## config.mk

```make
export PLATFORM = ihp-sg13g2
export DESIGN_NAME = adder_chunked_nbit
export DESIGN_NICKNAME = d
export VERILOG_FILES = /design/src/rtl/adder_chunked_nbit.sv
export SDC_FILE = /design/constraint.sdc
export NUM_CORES = 1
export LEC_CHECK = 0
export BUFFER_PORTS_ARGS = -buffer_cell sg13g2_buf_2
export CAP_MARGIN = 15
export CORE_MARGIN = 24
export CORE_UTILIZATION = 49
export DETAILED_ROUTE_END_ITERATION = 6
export GPL_ROUTABILITY_DRIVEN = 0
export PLACE_DENSITY = 0.74
export SLEW_MARGIN = 20
export SYNTH_ARGS = -nofsm -noshare
export SYNTH_HDL_FRONTEND = slang
export SYNTH_SLANG_ARGS = --single-unit
```

## constraint.sdc

```tcl
create_clock -name clk -period 1.5 [get_ports clk]
set_input_delay 0.45 -clock clk [delete_from_list [all_inputs] [get_ports clk]]
set_output_delay 0.45 -clock clk [all_outputs]
set_load 0.1 [all_outputs]
```

## src/rtl/adder_chunked_nbit.sv

```systemverilog
// adder_chunked_nbit: multi-cycle unsigned adder, CHUNK_BITS per clock, LSB first.
// Ports: clk, rst (async high), start, a, b, carry_in -> busy, done, sum, overflow.
// Build option: define ADDER_SIGNED_OVERFLOW_EN to make overflow report
// two's-complement signed overflow instead of the unsigned carry-out.
module adder_chunked_nbit #(
    parameter int NUM_BITS   = 16,
    parameter int CHUNK_BITS = 4
) (
    input  logic                clk,
    input  logic                rst,
    input  logic                start,
    input  logic [NUM_BITS-1:0] a,
    input  logic [NUM_BITS-1:0] b,
    input  logic                carry_in,
    output logic                busy,
    output logic                done,
    output logic [NUM_BITS-1:0] sum,
    output logic                overflow
);

    localparam int NUM_CHUNKS = NUM_BITS / CHUNK_BITS;
    localparam int IDX_W      = (NUM_CHUNKS > 1) ? $clog2(NUM_CHUNKS) : 1;
    localparam logic [IDX_W-1:0] LAST_IDX = IDX_W'(NUM_CHUNKS - 1);

    typedef enum logic [1:0] {
        S_IDLE,
        S_ADD,
        S_DONE
    } state_t;

    state_t              state_q, state_d;
    logic [NUM_BITS-1:0] a_q, a_d;
    logic [NUM_BITS-1:0] b_q, b_d;
    logic                carry_q, carry_d;
    logic [IDX_W-1:0]    idx_q, idx_d;
    logic [NUM_BITS-1:0] sum_q, sum_d;
    logic                overflow_q, overflow_d;
    logic                busy_q, busy_d;
    logic                done_q, done_d;

    logic [CHUNK_BITS-1:0] a_chunk;
    logic [CHUNK_BITS-1:0] b_chunk;
    logic [CHUNK_BITS:0]   chunk_sum;
    logic                  last_chunk;
    logic                  final_ovf;
    int                    base;

    // Slice the current chunk out of the latched operands.
    always_comb begin
        base       = int'(idx_q) * CHUNK_BITS;
        a_chunk    = a_q[base +: CHUNK_BITS];
        b_chunk    = b_q[base +: CHUNK_BITS];
        chunk_sum  = {1'b0, a_chunk} + {1'b0, b_chunk}
                   + {{CHUNK_BITS{1'b0}}, carry_q};
        last_chunk = (idx_q == LAST_IDX);
    end

`ifdef ADDER_SIGNED_OVERFLOW_EN
    // On the last chunk, chunk_sum[CHUNK_BITS-1] is the final sum MSB.
    always_comb begin
        final_ovf = (a_q[NUM_BITS-1] == b_q[NUM_BITS-1])
                 && (chunk_sum[CHUNK_BITS-1] != a_q[NUM_BITS-1]);
    end
`else
    always_comb begin
        final_ovf = chunk_sum[CHUNK_BITS];
    end
`endif

    always_comb begin
        state_d    = state_q;
        a_d        = a_q;
        b_d        = b_q;
        carry_d    = carry_q;
        idx_d      = idx_q;
        sum_d      = sum_q;
        overflow_d = overflow_q;
        busy_d     = busy_q;
        done_d     = 1'b0;

        unique case (state_q)
            S_IDLE, S_DONE: begin
                if (start) begin
                    a_d     = a;
                    b_d     = b;
                    carry_d = carry_in;
                    idx_d   = '0;
                    state_d = S_ADD;
                    busy_d  = 1'b1;
                end else begin
                    state_d = S_IDLE;
                    busy_d  = 1'b0;
                end
            end
            S_ADD: begin
                sum_d[base +: CHUNK_BITS] = chunk_sum[CHUNK_BITS-1:0];
                carry_d = chunk_sum[CHUNK_BITS];
                if (last_chunk) begin
                    overflow_d = final_ovf;
                    idx_d      = '0;
                    state_d    = S_DONE;
                    busy_d     = 1'b0;
                    done_d     = 1'b1;
                end else begin
                    idx_d = idx_q + IDX_W'(1);
                end
            end
            default: begin
                state_d = S_IDLE;
                busy_d  = 1'b0;
            end
        endcase
    end

    always_ff @(posedge clk or posedge rst) begin
        if (rst) begin
            state_q    <= S_IDLE;
            a_q        <= '0;
            b_q        <= '0;
            carry_q    <= 1'b0;
            idx_q      <= '0;
            sum_q      <= '0;
            overflow_q <= 1'b0;
            busy_q     <= 1'b0;
            done_q     <= 1'b0;
        end else begin
            state_q    <= state_d;
            a_q        <= a_d;
            b_q        <= b_d;
            carry_q    <= carry_d;
            idx_q      <= idx_d;
            sum_q      <= sum_d;
            overflow_q <= overflow_d;
            busy_q     <= busy_d;
            done_q     <= done_d;
        end
    end

    assign busy     = busy_q;
    assign done     = done_q;
    assign sum      = sum_q;
    assign overflow = overflow_q;

endmodule

```

==> results.yml, run 1 <==
outcome:
  status: "completed"
global_routing:
  grt_first_pass_wirelength_um: 12720
  first_global_vias: 1919
  grt_use_total: 0.05405
  grt_overflow: 0
  antenna_found_initial: 0
  grt_max_degree: 9
logic_synthesis:
  ys_types: 27
  synth_mux_area_frac: 0.2354
  synth_area_um2: 4687
  synth_area_leaders: "dfrbpq_1 57%, mux2_1 17%, mux4_1 6.5%"
  synth_fp_nets: 229
  synth_area_leader_cell: "dfrbpq_1"
  ys_seq_area_frac: 0.5749
  synth-warning-count: 1
  synth_top_cell_area_share: 0.5749
  avgSynthCellArea_um2: 24.28
  netlist_instances: 193
  synth-simple-area-share: 0.08711
  synth-seq-cells: 55
  synth_comb_area_leader: "multiplexers"
  synth-xor-area-share: 0.02168
  synth-compound-area-share: 0.05148
  synth_flop_cell: "dfrbpq_1"
drt:
  postRouteAntennaNets: 0
  wire_per_inst_um: 28.88
  drtIter0Drc: 74
  vias: 1711
  viasPerCell: 6.155
  drc: 0
  wl_um: 8028
  dr.pass1.iters: 4
floorplan:
  fp.dieW_um: 145.8
  start_util: 0.5090
  io_pins: 55
  core_um2: 9208
  fp.dieArea_um2: 21260
  n_tap_cell: 0
  dieHeight_um: 145.8
  row_count: 25
timing:
  drv_fanout: 0
  worst_slack_ns: 0.09369
  tns_ns: 0
  finalCritPeriodShare: 0.9375
  finalSetupViolations: 0
  tightest_slew_ns: 0.2353
  slew_headroom: 0.9062
  fin_hold_ws_ns: 0.3202
  fin_crit_ns: 1.406
  fmax_ghz: 0.7111
  hold_viol_final: 0
  rsz0062_at_grt: "false"
  finClkSkew_ns: 0.003642
  slew_violations: 0
clocking:
  root_buffer: "buf_4"
  clk_pin_slew_worst_paths_ns: 0.05
  cts_buffer_depth: 2
  htree_num_levels: 3
  cts.sinks: 55
  cts_hold_buf: 0
  clock_latency_ns: 0.24
  cts_tree: "done"
  cts_buffers: 9
cells_and_area:
  area_delta_synth_final_pct: 16.92
  final_util: 0.5951
  final_nets: 315
  drive_gt1_frac: 0.2842
  diodes: 0
setup_path:
  worstPathRequired_ns: 1.62
  cp.arrival_ns: 1.52
  critPathMaxStageDelay_ns: 0.30
  start_kind: "register"
  critPathKind: "register to register"
  cp-end-kind: "register"
  path_cells: "mux4_1, or2_1, nor2b_1, a22oi_1, xnor2_1, mux2_1"
  crit_fanout: 6
  cpMaxStageDelayCell: "mux4_1"
placed_design:
  port_buffers: 54
  dp_hpwl_um: 6566
  pre_cts_slack_ns: 0.008262
run:
  drv_cap: 0
min_path:
  min_path_type: "register to register"
[cell type report]
cell class              instances  area (µm²)
fillers                       474        3729
flip-flops and latches         55        2698
multi-input cells             125        1858
repair buffers                 85       769.3
clock buffers                   9       130.6
inverters                       3       18.14
clock inverters                 1       5.443
[state kept, by name, summed over array words and instances, names as in the netlist]
signal,flops
a_q,16
b_q,16
carry_q,1
done,1
idx_q,2
overflow,1
state_q,2
sum,16
[critical path, delay by kind of cell (launching register included)]
kind / cells / cell delay [ns]
muxes: 2 / 0.44
AOI/OAI and AO/OA: 1 / 0.14
DFF: 1 / 0.26
and+or+nand+nor: 2 / 0.25
xor gates and xnor gates: 1 / 0.20
[cell usage after synthesis (all sizes together), types with 5 or more instances]
| cell | number |
|---|---|
| a21o | 5 |
| a221oi | 6 |
| and2 | 7 |
| buf | 10 |
| dfrbpq | 55 |
| mux2 | 44 |
| mux4 | 8 |
| nand2 | 9 |
| nor2 | 6 |
| nor2b | 7 |
| xnor2 | 5 |
[timing repair]
action	CTS	global route
resized for setup	0	3
setup buffers	0	0
endpoints found under the setup margin	0	10
[worst paths after layout]
| check | startpoint | endpoint | slack, ns | depth (start not counted) |
|---|---|---|---|---|
| max in group asynchronous | rst | b_q[0]$_DFFE_PP0P_ | 0.66 | 4 |
| min in group asynchronous | rst | idx_q[1]$_DFFE_PP0P_ | 0.49 | 2 |
| setup / recovery | idx_q[0]$_DFFE_PP0P_ | sum[6]$_DFFE_PP0P_ | 0.09 | 6 |
| hold reg to reg | overflow$_DFFE_PP0P_ | overflow$_DFFE_PP0P_ | 0.32 | 1 |
| hold / removal | overflow$_DFFE_PP0P_ | overflow$_DFFE_PP0P_ | 0.32 | 1 |
| setup reg to reg | idx_q[0]$_DFFE_PP0P_ | sum[6]$_DFFE_PP0P_ | 0.09 | 6 |
[metrics by stage]
step           instances  instance area, µm²
2_1_floorplan        193                4688
3_3_place_gp         268                5336
3_5_place_dp         268                5336
4_1_cts              278                5472
5_1_grt              278                5479
6_report             278                5479
[layer usage]
| metal | routed length [µm] | global-route usage |
|---|---|---|
| Metal5 | 0 | 0 |
| Metal4 | 42 | 0 |
| Metal3 | 3899 | 0.09237 |
| Metal2 | 4086 | 0.1275 |
[cells in the final DEF (no fill, tap or decap), drive strengths merged, types with 3 or more instances in the layout]
cell | synthesis | layout
mux2 | 44 | 44
o21ai | 3 | 3
buf | 10 | 94
a21oi | 4 | 4
mux4 | 8 | 8
a221oi | 6 | 6
nand2 | 9 | 9
dfrbpq | 55 | 55
nor2 | 6 | 6
or2 | 3 | 3
and2 | 7 | 7
nor4 | 4 | 4
xnor2 | 5 | 5
nor2b | 7 | 7
inv | 3 | 4
a21o | 5 | 5
nand3 | 4 | 4
[logic make-up after synthesis]
group | count (synthesis)
AO/OA/AOI/OAI | 20
flip-flops | 55
XOR/XNOR | 7
AND/OR/NAND/NOR | 46
buffers and inverters | 13
multiplexers | 52
Power of run 1 is not shown: default switching activity piles up to over one toggle a cycle in this logic, so the estimate is an artifact.
==> inputs of run 2 (changes only) <==
--- a/config.mk
+++ b/config.mk
@@ -12,6 +12,7 @@
 export DETAILED_ROUTE_END_ITERATION = 6
 export GPL_ROUTABILITY_DRIVEN = 0
 export PLACE_DENSITY = 0.74
+export RECOVER_POWER = 100
 export SLEW_MARGIN = 20
 export SYNTH_ARGS = -nofsm -noshare
 export SYNTH_HDL_FRONTEND = slang
==> results.yml, run 2 (same netlist as run 1, synthesis figures left out) <==
outcome:
  status: "completed"
cells_and_area:
  area_delta_synth_final_pct: 15.06
  final_util: 0.5856
  final_nets: 315
  layout_commonest_cell: "dfrbpq_1"
  drive_gt1_frac: 0.1799
  layout_common_cells: "53 x dfrbpq_1, 48 x buf_1, 44 x mux2_1"
  diodes: 0
drt:
  viasPerCell: 6.158
  wl_metal2_um: 4080
  wire_per_inst_um: 28.88
  drtIter0Drc: 62
  wl_um: 8028
  route.metal4.wl_um: 44
  vias: 1712
  wl_metal3_um: 3902
  dr.pass1.iters: 4
  drc: 0
  postRouteAntennaNets: 0
  top_layer: "Metal4"
setup_path:
  cp-end-kind: "register"
  worstPathRequired_ns: 1.62
  critPathMaxStageDelay_ns: 0.29
  start_kind: "register"
  critPathKind: "register to register"
  crit_fanout: 6
  reg2reg_to: "sum[6]$_DFFE_PP0P_"
  cp.arrival_ns: 1.52
  ff2ff_path_depth: 6
  r2r-start: "idx_q[0]$_DFFE_PP0P_"
  cpMaxStageDelayCell: "mux4_1"
  path_cells: "mux4_1, or2_1, nor2b_1, a22oi_1, xnor2_1, mux2_1"
  r2r_setup_slack_ns: 0.09
timing:
  fin_crit_ns: 1.405
  worst_slack_ns: 0.09481
  rsz0062_at_grt: "false"
  slew_headroom: 0.8305
  finalCritPeriodShare: 0.9368
  tightest_slew_ns: 0.4251
  fmax_ghz: 0.7116
  finClkSkew_ns: 0.005596
  finalSetupViolations: 0
  hold_viol_final: 0
  drv_fanout: 0
  slew_violations: 0
  tns_ns: 0
floorplan:
  core_um2: 9208
  io_pins: 55
  fp.dieArea_um2: 21260
  n_tap_cell: 0
  row_count: 25
  start_util: 0.5090
  dieHeight_um: 145.8
  fp.dieW_um: 145.8
global_routing:
  grt_first_pass_wirelength_um: 12720
  first_global_vias: 1919
  antenna_found_initial: 0
  grt_max_degree: 9
  grt_use_total: 0.05405
  grt_overflow: 0
min_path:
  min_path_type: "register to register"
  holdPathEnd: "overflow$_DFFE_PP0P_"
  hold_start: "overflow$_DFFE_PP0P_"
  whs_path_depth: 1
clocking:
  htree_num_levels: 3
  clk_pin_slew_worst_paths_ns: 0.05
  cts_buffers: 9
  cts_tree: "done"
  cts_buffer_depth: 2
  cts.sinks: 55
  root_buffer: "buf_4"
  clock_latency_ns: 0.23
  cts_setup_buffers: 0
placed_design:
  pre_cts_slack_ns: 0.008262
  port_buffers: 54
  dp_hpwl_um: 6566
run:
  drv_cap: 0
run 2: per-layer routing:
layer,GRT usage,up-vias
Metal3,0.09237,12
Metal1,-,921
Metal5,0,-
Metal2,0.1275,779
Metal4,0,0
run 2: layout make-up:
class,instances,area [µm²]
clock inverter,1,5.443
clock buffer,9,130.6
sequential,55,2698
multi-input combinational,125,1858
timing repair buffer,85,684.0
fill,490,3816
inverter,3,16.33
run 2: timing repair:
action | in CTS | in global routing
gates resized for setup | 0 | 3
endpoints found under the setup margin | 0 | 10
hold endpoints to repair | 0 | 0
hold buffers | 0 | 0
run 2: stage by stage:
stage          hold WS [ns]  instances  area (µm²)
2_1_floorplan        0.2986        193        4688
3_3_place_gp         0.3059        268        5336
3_5_place_dp         0.3106        268        5336
4_1_cts              0.3249        278        5472
5_1_grt              0.3334        278        5392
6_report             0.3179        278        5392
run 2: how the worst max path moves through the flow:
stage | startpoint | endpoint | slack (ns)
4_1_cts | idx_q[0]$_DFFE_PP0P_ | carry_q$_DFFE_PP0P_ | 0.005
2_1_floorplan | state_q[0]$_DFFE_PP0P_ | sum[15]$_DFFE_PP0P_ | 0.03
6_report | idx_q[0]$_DFFE_PP0P_ | sum[6]$_DFFE_PP0P_ | 0.09
3_5_place_dp | idx_q[0]$_DFFE_PP0P_ | carry_q$_DFFE_PP0P_ | 0.008
5_1_grt | idx_q[0]$_DFFE_PP0P_ | sum[6]$_DFFE_PP0P_ | 0.009
3_3_place_gp | idx_q[0]$_DFFE_PP0P_ | sum[2]$_DFFE_PP0P_ | 0.06
run 2: worst max-delay path: cells and delay by family, from the launching register on:
family / cells / cell delay, ns
multiplexers: 2 / 0.43
AO/OA/AOI/OAI: 1 / 0.14
flip-flops: 1 / 0.26
AND/OR/NAND/NOR: 2 / 0.25
XOR/XNOR: 1 / 0.20
Power of run 2 is left out for the same reason.
==> inputs of run 3 (changes only) <==
--- a/config.mk
+++ b/config.mk
@@ -9,6 +9,7 @@
 export CAP_MARGIN = 15
 export CORE_MARGIN = 24
 export CORE_UTILIZATION = 49
+export CTS_BUF_LIST = sg13g2_buf_16
 export DETAILED_ROUTE_END_ITERATION = 6
 export GPL_ROUTABILITY_DRIVEN = 0
 export PLACE_DENSITY = 0.74
==> results.yml, run 3 (same netlist as run 1, synthesis figures left out) <==
run:
  drv_cap: 0
drt:
  vias: 1719
  viasPerCell: 6.117
  wl_um: 8223
  drc: 0
  dr.pass1.iters: 4
  wire_per_inst_um: 29.26
  drtIter0Drc: 58
  postRouteAntennaNets: 0
floorplan:
  fp.dieArea_um2: 21260
  dieHeight_um: 145.8
  row_count: 25
  io_pins: 55
  n_tap_cell: 0
  core_um2: 9208
  fp.dieW_um: 145.8
  start_util: 0.5090
timing:
  fin_crit_ns: 1.384
  tightest_slew_ns: 0.4259
  rsz0062_at_grt: "false"
  slew_headroom: 0.8301
  slew_violations: 0
  hold_viol_final: 0
  finalCritPeriodShare: 0.9226
  drv_fanout: 0
  finalSetupViolations: 0
  fmax_ghz: 0.7226
  tns_ns: 0
  finClkSkew_ns: 0.001678
placed_design:
  dp_hpwl_um: 6566
  port_buffers: 54
  dpl_cell_area_um2: 5336
  dp.cells: 268
cells_and_area:
  area_delta_synth_final_pct: 21.45
  fin_cells: 281
  layout_common_cells: "53 x dfrbpq_1, 51 x buf_1, 44 x mux2_1"
  final_util: 0.6181
  drive_gt1_frac: 0.1779
  final_nets: 318
  design_area_um2: 5692
  layout_commonest_cell: "dfrbpq_1"
  diodes: 0
clocking:
  root_buffer: "buf_16"
  clk_pin_slew_worst_paths_ns: 0.02
  clock_latency_ns: 0.16
  cts_buffers: 9
  cts_tree: "done"
  cts.sinks: 55
  cts_buffer_depth: 2
  htree_num_levels: 3
global_routing:
  grt_max_degree: 9
  grt_use_total: 0.05559
  first_global_vias: 1935
  grt_overflow: 0
  grt_first_pass_wirelength_um: 12890
  antenna_found_initial: 0
setup_path:
  cp.arrival_ns: 1.43
  start_kind: "register"
  worstPathRequired_ns: 1.54
  critPathKind: "register to register"
  cp-end-kind: "register"
  crit_fanout: 6
outcome:
  status: "completed"
min_path:
  min_path_type: "register to register"
[run 3: cell count changes in the layout (fill, tap and decap cells not counted)]
| cell | change |
|---|---|
| buf_16 | +9 |
| buf_4 | -9 |
| buf_1 | +3 |
[run 3: critical path, stage by stage, from the launching register on]
cell and delay, ns:
dfrbpq_2 0.26, buf_1 0.17, mux4_1 0.27, xor2_1 0.16, buf_1 0.12, and2_1 0.13
nand3_1 0.11, nand2_1 0.06
[run 3: per-layer routing]
layer   global-route usage  vias to the layer above  wire, µm
Metal1                   -                      928         -
Metal5                   0                        -         0
Metal4                   0                        0        70
Metal3             0.09106                       14      3902
Metal2              0.1363                      777      4250
[run 3: worst paths after layout]
path | cells past startpoint | from | slack [ns] | endpoint
min reg2reg | 1 | sum[13]$_DFFE_PP0P_ | 0.31 | sum[13]$_DFFE_PP0P_
max in group asynchronous | 4 | rst | 0.34 | b_q[5]$_DFFE_PP0P_
min in group asynchronous | 2 | rst | 0.67 | idx_q[1]$_DFFE_PP0P_
max reg2reg | 7 | idx_q[0]$_DFFE_PP0P_ | 0.12 | sum[15]$_DFFE_PP0P_
max | 7 | idx_q[0]$_DFFE_PP0P_ | 0.12 | sum[15]$_DFFE_PP0P_
min | 1 | sum[13]$_DFFE_PP0P_ | 0.31 | sum[13]$_DFFE_PP0P_
[run 3: stage by stage]
step | worst slack (ns) | hold slack, ns
2_1_floorplan | 0.03195 | 0.2986
6_report | 0.1161 | 0.3120
5_1_grt | 0.006406 | 0.3256
3_3_place_gp | 0.05578 | 0.3059
4_1_cts | 0.03111 | 0.3181
3_5_place_dp | 0.008262 | 0.3106
[run 3: cell type report]
class / instances / area (µm²)
fill: 472 / 3516
timing repair buffer: 88 / 705.8
sequential: 55 / 2698
multi-input combinational: 125 / 1858
clock inverter: 1 / 5.443
inverter: 3 / 16.33
clock buffer: 9 / 408.2
[run 3: repair_timing]
item | in CTS | in global routing
gates resized for setup | 1 | 2
hold buffers | 0 | 0
setup buffers | 0 | 3
pin swaps | 0 | 2
setup endpoints to repair | 3 | 7
cloned | 0 | 0
Power of run 3 is left out for the same reason.
